`config.mk`:
```
export PLATFORM = ihp-sg13g2
export DESIGN_NAME = gray_counter_arbiter
export DESIGN_NICKNAME = d
export VERILOG_FILES = /design/src/rtl/gray_counter_arbiter.sv
export SDC_FILE = /design/constraint.sdc
export NUM_CORES = 1
export LEC_CHECK = 0
export BUFFER_PORTS_ARGS = -buffer_cell sg13g2_buf_2
export CORE_AREA = 22 22 85 88
export DETAILED_ROUTE_END_ITERATION = 10
export DIE_AREA = 0 0 107 110
export MAX_ROUTING_LAYER = Metal4
export PLACE_DENSITY = 0.71
export SLEW_MARGIN = 15
export SYNTH_ARGS = -nofsm -noshare
export SYNTH_HDL_FRONTEND = slang
export SYNTH_SLANG_ARGS = --single-unit
```
`constraint.sdc`:
```
create_clock -name clk -period 1.2 [get_ports clk]
set_input_delay 0.12 -clock clk [delete_from_list [all_inputs] [get_ports clk]]
set_output_delay 0.12 -clock clk [all_outputs]
set_load 0.01 [all_outputs]
```
`src/rtl/gray_counter_arbiter.sv`:
```
// rtl/gray_counter_arbiter.sv - two-requester round-robin arbiter driving a shared 3-bit Gray counter
`timescale 1ns/1ps
module gray_counter_arbiter #(
  parameter int STEP_W = 4
) (
  input  logic              clk,
  input  logic              reset,
  input  logic              req0,
  input  logic              req1,
  input  logic              dir0,
  input  logic              dir1,
  input  logic [STEP_W-1:0] steps0,
  input  logic [STEP_W-1:0] steps1,
  output logic [1:0]        gnt,
  output logic              busy,
  output logic              done,
  output logic [2:0]        Y
);

  typedef enum logic [1:0] {
    S_IDLE = 2'd0,
    S_RUN  = 2'd1,
    S_DONE = 2'd2
  } state_t;

  state_t              r_state;
  logic [2:0]          r_y;
  logic [1:0]          r_gnt;
  logic                r_busy;
  logic                r_done;
  logic                r_dir;
  logic [STEP_W-1:0]   r_rem;
  // r_prio = 1 means requester 1 wins a tie; cleared by reset so requester 0 wins first
  logic                r_prio;

  logic                w_any_req;
  logic                w_pick1;
  logic                w_sel_dir;
  logic [STEP_W-1:0]   w_sel_steps;
  logic                w_owner_req;
  logic [2:0]          w_y_next;

  // One Gray step: decode to binary, add or subtract one modulo 8, re-encode.
  // Re-encoding a modulo-8 binary count guarantees a single-bit change, wrap included.
  function automatic logic [2:0] gray_step(input logic [2:0] g, input logic up);
    logic [2:0] b;
    b[2] = g[2];
    b[1] = g[2] ^ g[1];
    b[0] = b[1] ^ g[0];
    b    = up ? (b + 3'd1) : (b - 3'd1);
    return b ^ {1'b0, b[2:1]};
  endfunction

  // Arbitration and next-value selection, all combinational from the current state
  always_comb begin
    w_any_req   = req0 | req1;
    w_pick1     = req1 & (~req0 | r_prio);
    w_sel_dir   = w_pick1 ? dir1 : dir0;
    w_sel_steps = w_pick1 ? steps1 : steps0;
    w_owner_req = r_gnt[0] ? req0 : req1;
    w_y_next    = gray_step(r_y, r_dir);
  end

  // Controller FSM with every output registered
  always_ff @(posedge clk or negedge reset) begin
    if (!reset) begin
      r_state <= S_IDLE;
      r_y     <= 3'b000;
      r_gnt   <= 2'b00;
      r_busy  <= 1'b0;
      r_done  <= 1'b0;
      r_dir   <= 1'b0;
      r_rem   <= '0;
      r_prio  <= 1'b0;
    end else begin
      case (r_state)
        S_IDLE: begin
          if (w_any_req) begin
            r_gnt  <= w_pick1 ? 2'b10 : 2'b01;
            r_dir  <= w_sel_dir;
            r_rem  <= w_sel_steps;
            r_busy <= 1'b1;
            if (w_sel_steps == '0) begin
              r_state <= S_DONE;
              r_done  <= 1'b1;
            end else begin
              r_state <= S_RUN;
            end
          end
        end
        S_RUN: begin
          if (!w_owner_req) begin
            // owner withdrew: finish without moving Y
            r_state <= S_DONE;
            r_done  <= 1'b1;
          end else begin
            r_y   <= w_y_next;
            r_rem <= r_rem - STEP_W'(1);
            if (r_rem == STEP_W'(1)) begin
              r_state <= S_DONE;
              r_done  <= 1'b1;
            end
          end
        end
        S_DONE: begin
          r_state <= S_IDLE;
          r_done  <= 1'b0;
          r_busy  <= 1'b0;
          r_gnt   <= 2'b00;
          r_prio  <= r_gnt[0];
        end
        default: begin
          r_state <= S_IDLE;
          r_done  <= 1'b0;
          r_busy  <= 1'b0;
          r_gnt   <= 2'b00;
        end
      endcase
    end
  end

  assign gnt  = r_gnt;
  assign busy = r_busy;
  assign done = r_done;
  assign Y    = r_y;

endmodule

```
==> results.yml <==
yosys:
  synth_area_leaders: "dfrbpq_1, o21ai_1, nand2_1, nand3_1, a21oi_1"
  synthCells: 110
  synth-xor-area-share_pct: 2.53
  syn_area_per_cell_sq_um: 15.7
  syn_area_sq_um: 1720
  syn-num-nets: 124
  seq_area_frac_synth_pct: 42.6
  ys_types: 32
  yosys_register_bits: 15
  synth-simple-area-share_pct: 27.4
  synth_comb_area_leader: "simple AND/OR/NAND/NOR gates"
  synth-compound-area-share_pct: 15.5
  synth_area_leader_cell: "dfrbpq_1"
  yosysWarnings: 1
  yosys-mux-area-fraction_pct: 5.47
  synth.top_cell.area_share_pct: 42.6
clocking:
  cts-resized-gates: 0
  cts_tree: "built"
  postCtsSetupRepairBufs: 0
  cts-root-buf: "buf_2"
  clock_latency_ns: 0.19
  cts.sinks: 15
  cts_made_buffers: 5
  cts_hold_buf: 0
  clock_tree.buffer_depth: 2
  clk_pin_slew_worst_paths_ns: 0.06
  htree_levels: 2
status:
  status: "finished, final reports clean"
sta:
  drv_fanout: 0
  hold_viol_final: 0
  finalWorstSetupSlack_ns: 0.204
  fin_tns_setup_ns: 0
  rsz0062_at_grt: "false"
  post-route-period-util_pct: 83.0
  max_freq_mhz: 1000
  final.setup_skew_ns: 0.0127
  period_minus_slack_ns: 0.996
  setup_violations: 0
  worst_slew_pin_slew_ns: 0.304
  drv_slew: 0
  slew_headroom_pct: 87.9
floorplanning:
  core_sq_um: 4040
  tapCellCount: 0
  die_h_um: 110
  die_x_um: 107
  dieArea_sq_um: 11800
  placementRows: 17
  io_pins: 21
  start_util_pct: 42.7
layout:
  regArea_sq_um: 735
  multi_input_area_sq_um: 876
  final_common_cell: "buf_2"
  antenna_cells: 0
  fill_cells: 251
  stdcell_area_sq_um: 1940
  fin_nets: 154
  final_cell_mix: "buf_2, dfrbpq_1, o21ai_1"
  area_growth_syn_to_layout_pct: 12.7
  layout-drive-gt1-share_pct: 26.6
route:
  drtIter0Drc: 54
  drtAntennaViolNets: 0
  dr_total_vias: 900
  drc_errors: 0
  drt_wl_total_mm: 3.56
  avgRoutedWirePerCell_um: 25.6
  metal2_length_mm: 1.86
  wl_metal3_mm: 1.56
  route.metal4.wl_um: 140
  dr.pass1.iters: 4
  viasPerCell: 6.47
worst_setup_path:
  reg2reg_depth: 4
  start_kind: "register"
  cp.required_ns: 1.26
  critPathCaptureType: "register"
  cp_max_fo: 8
  arrival_ns: 1.05
  criticalPathCategory: "reg -> reg"
power:
  peakVddDrop_mv: 8.48
  leakagePower_nw: 139
  pwr_density_cell_nw_per_um2: 1140
  power_w: 0.00222
global_route:
  grtUsageTotal_pct: 6.47
  grt-ovfl-total: 0
  antenna_found_initial: 0
  grt_pass1_vias: 943
  grt_max_degree: 9
  grt_pass1_wl_mm: 5.92
min_path:
  hold_path.class: "in -> async"
placement:
  placed_area_sq_um: 1890
  dp_hpwl_mm: 2.90
  gp_congestion: 0.600
  portBuffers: 20
  post-place-ws_ns: 0.225
flow_run:
  drv_cap: 0
metrics by stage:
stage	hold slack, ns	utilization (%)	cells
2_1_floorplan	0.217	-	110
3_3_place_gp	0.287	46.8	133
3_5_place_dp	0.292	46.8	133
4_1_cts	0.165	48.1	139
5_1_grt	0.154	48.1	139
6_report	0.162	48.1	139
worst max-delay path, stage by stage, from the launching register on:
cell and delay [ns]:
dfrbpq_1 0.30, nor2b_2 0.24, nor4_1 0.08, or4_1 0.17, a22oi_1 0.08
final timing paths:
check / slack [ns] / to / start
worst max-delay path: 0.20 / r_rem[0] / r_state[0]
worst min-delay path: 0.16 / r_prio / reset
worst max register to register: 0.20 / r_rem[0] / r_state[0]
worst min register to register: 0.30 / r_rem[3] / r_rem[3]
max in group asynchronous: 0.76 / Y[2] / reset
min in group clk: 0.18 / gnt[0] / req0
cell type report:
cell class	instances	area share (%)
Clock buffer	5	2.33
Clock inverter	1	0.280
Inverter	9	2.89
Multi-Input combinational cell	83	45.1
Sequential cell	15	37.8
Timing Repair Buffer	26	11.6
synthesized netlist by cell type:
library cell and number:
or3_1 1, nor2_2 1, nand2b_1 3, nor2_1 7, xnor2_1 2, a22oi_1 4
nor4_1 4, inv_2 1, and2_1 1, nor2b_2 2, nand2_2 2, nand2b_2 2
inv_1 7, or4_1 2, and4_1 1, or2_1 1, xor2_1 1, mux2_1 3
inv_4 1, nand3b_1 1, mux2_2 2, o21ai_1 11, buf_2 1, nand2_1 9
buf_8 2, a21o_1 2, a21oi_1 6, dfrbpq_1 15, or2_2 1, nand3_1 7
a221oi_1 3, nor3_1 4
report_power, final:
group          internal (W)  switching (W)
Clock             0.0000848       0.000115
Combinational      0.000413       0.000432
Sequential          0.00101       0.000165
Total               0.00151       0.000711
flip-flops by register name, summed over array words and instances (netlist names):
name     cells
busy         1
done         1
Y            3
gnt          2
r_state      2
r_prio       1
r_rem        4
r_dir        1
kinds of logic after synthesis:
family	count (synthesis)
buffers and inverters	12
muxes	5
xor gates and xnor gates	3
DFF	15
and+or+nand+nor	49
AOI/OAI and AO/OA	26
routing by layer:
layer,GRT usage [%],part of all wire (%),vias up
Metal1,-,-,460
Metal2,11.7,52,408
Metal3,7.26,44,32
Metal4,0.204,3.9,0
Metal5,-,0,-
Note: power is estimated with default switching activity, not from simulation.
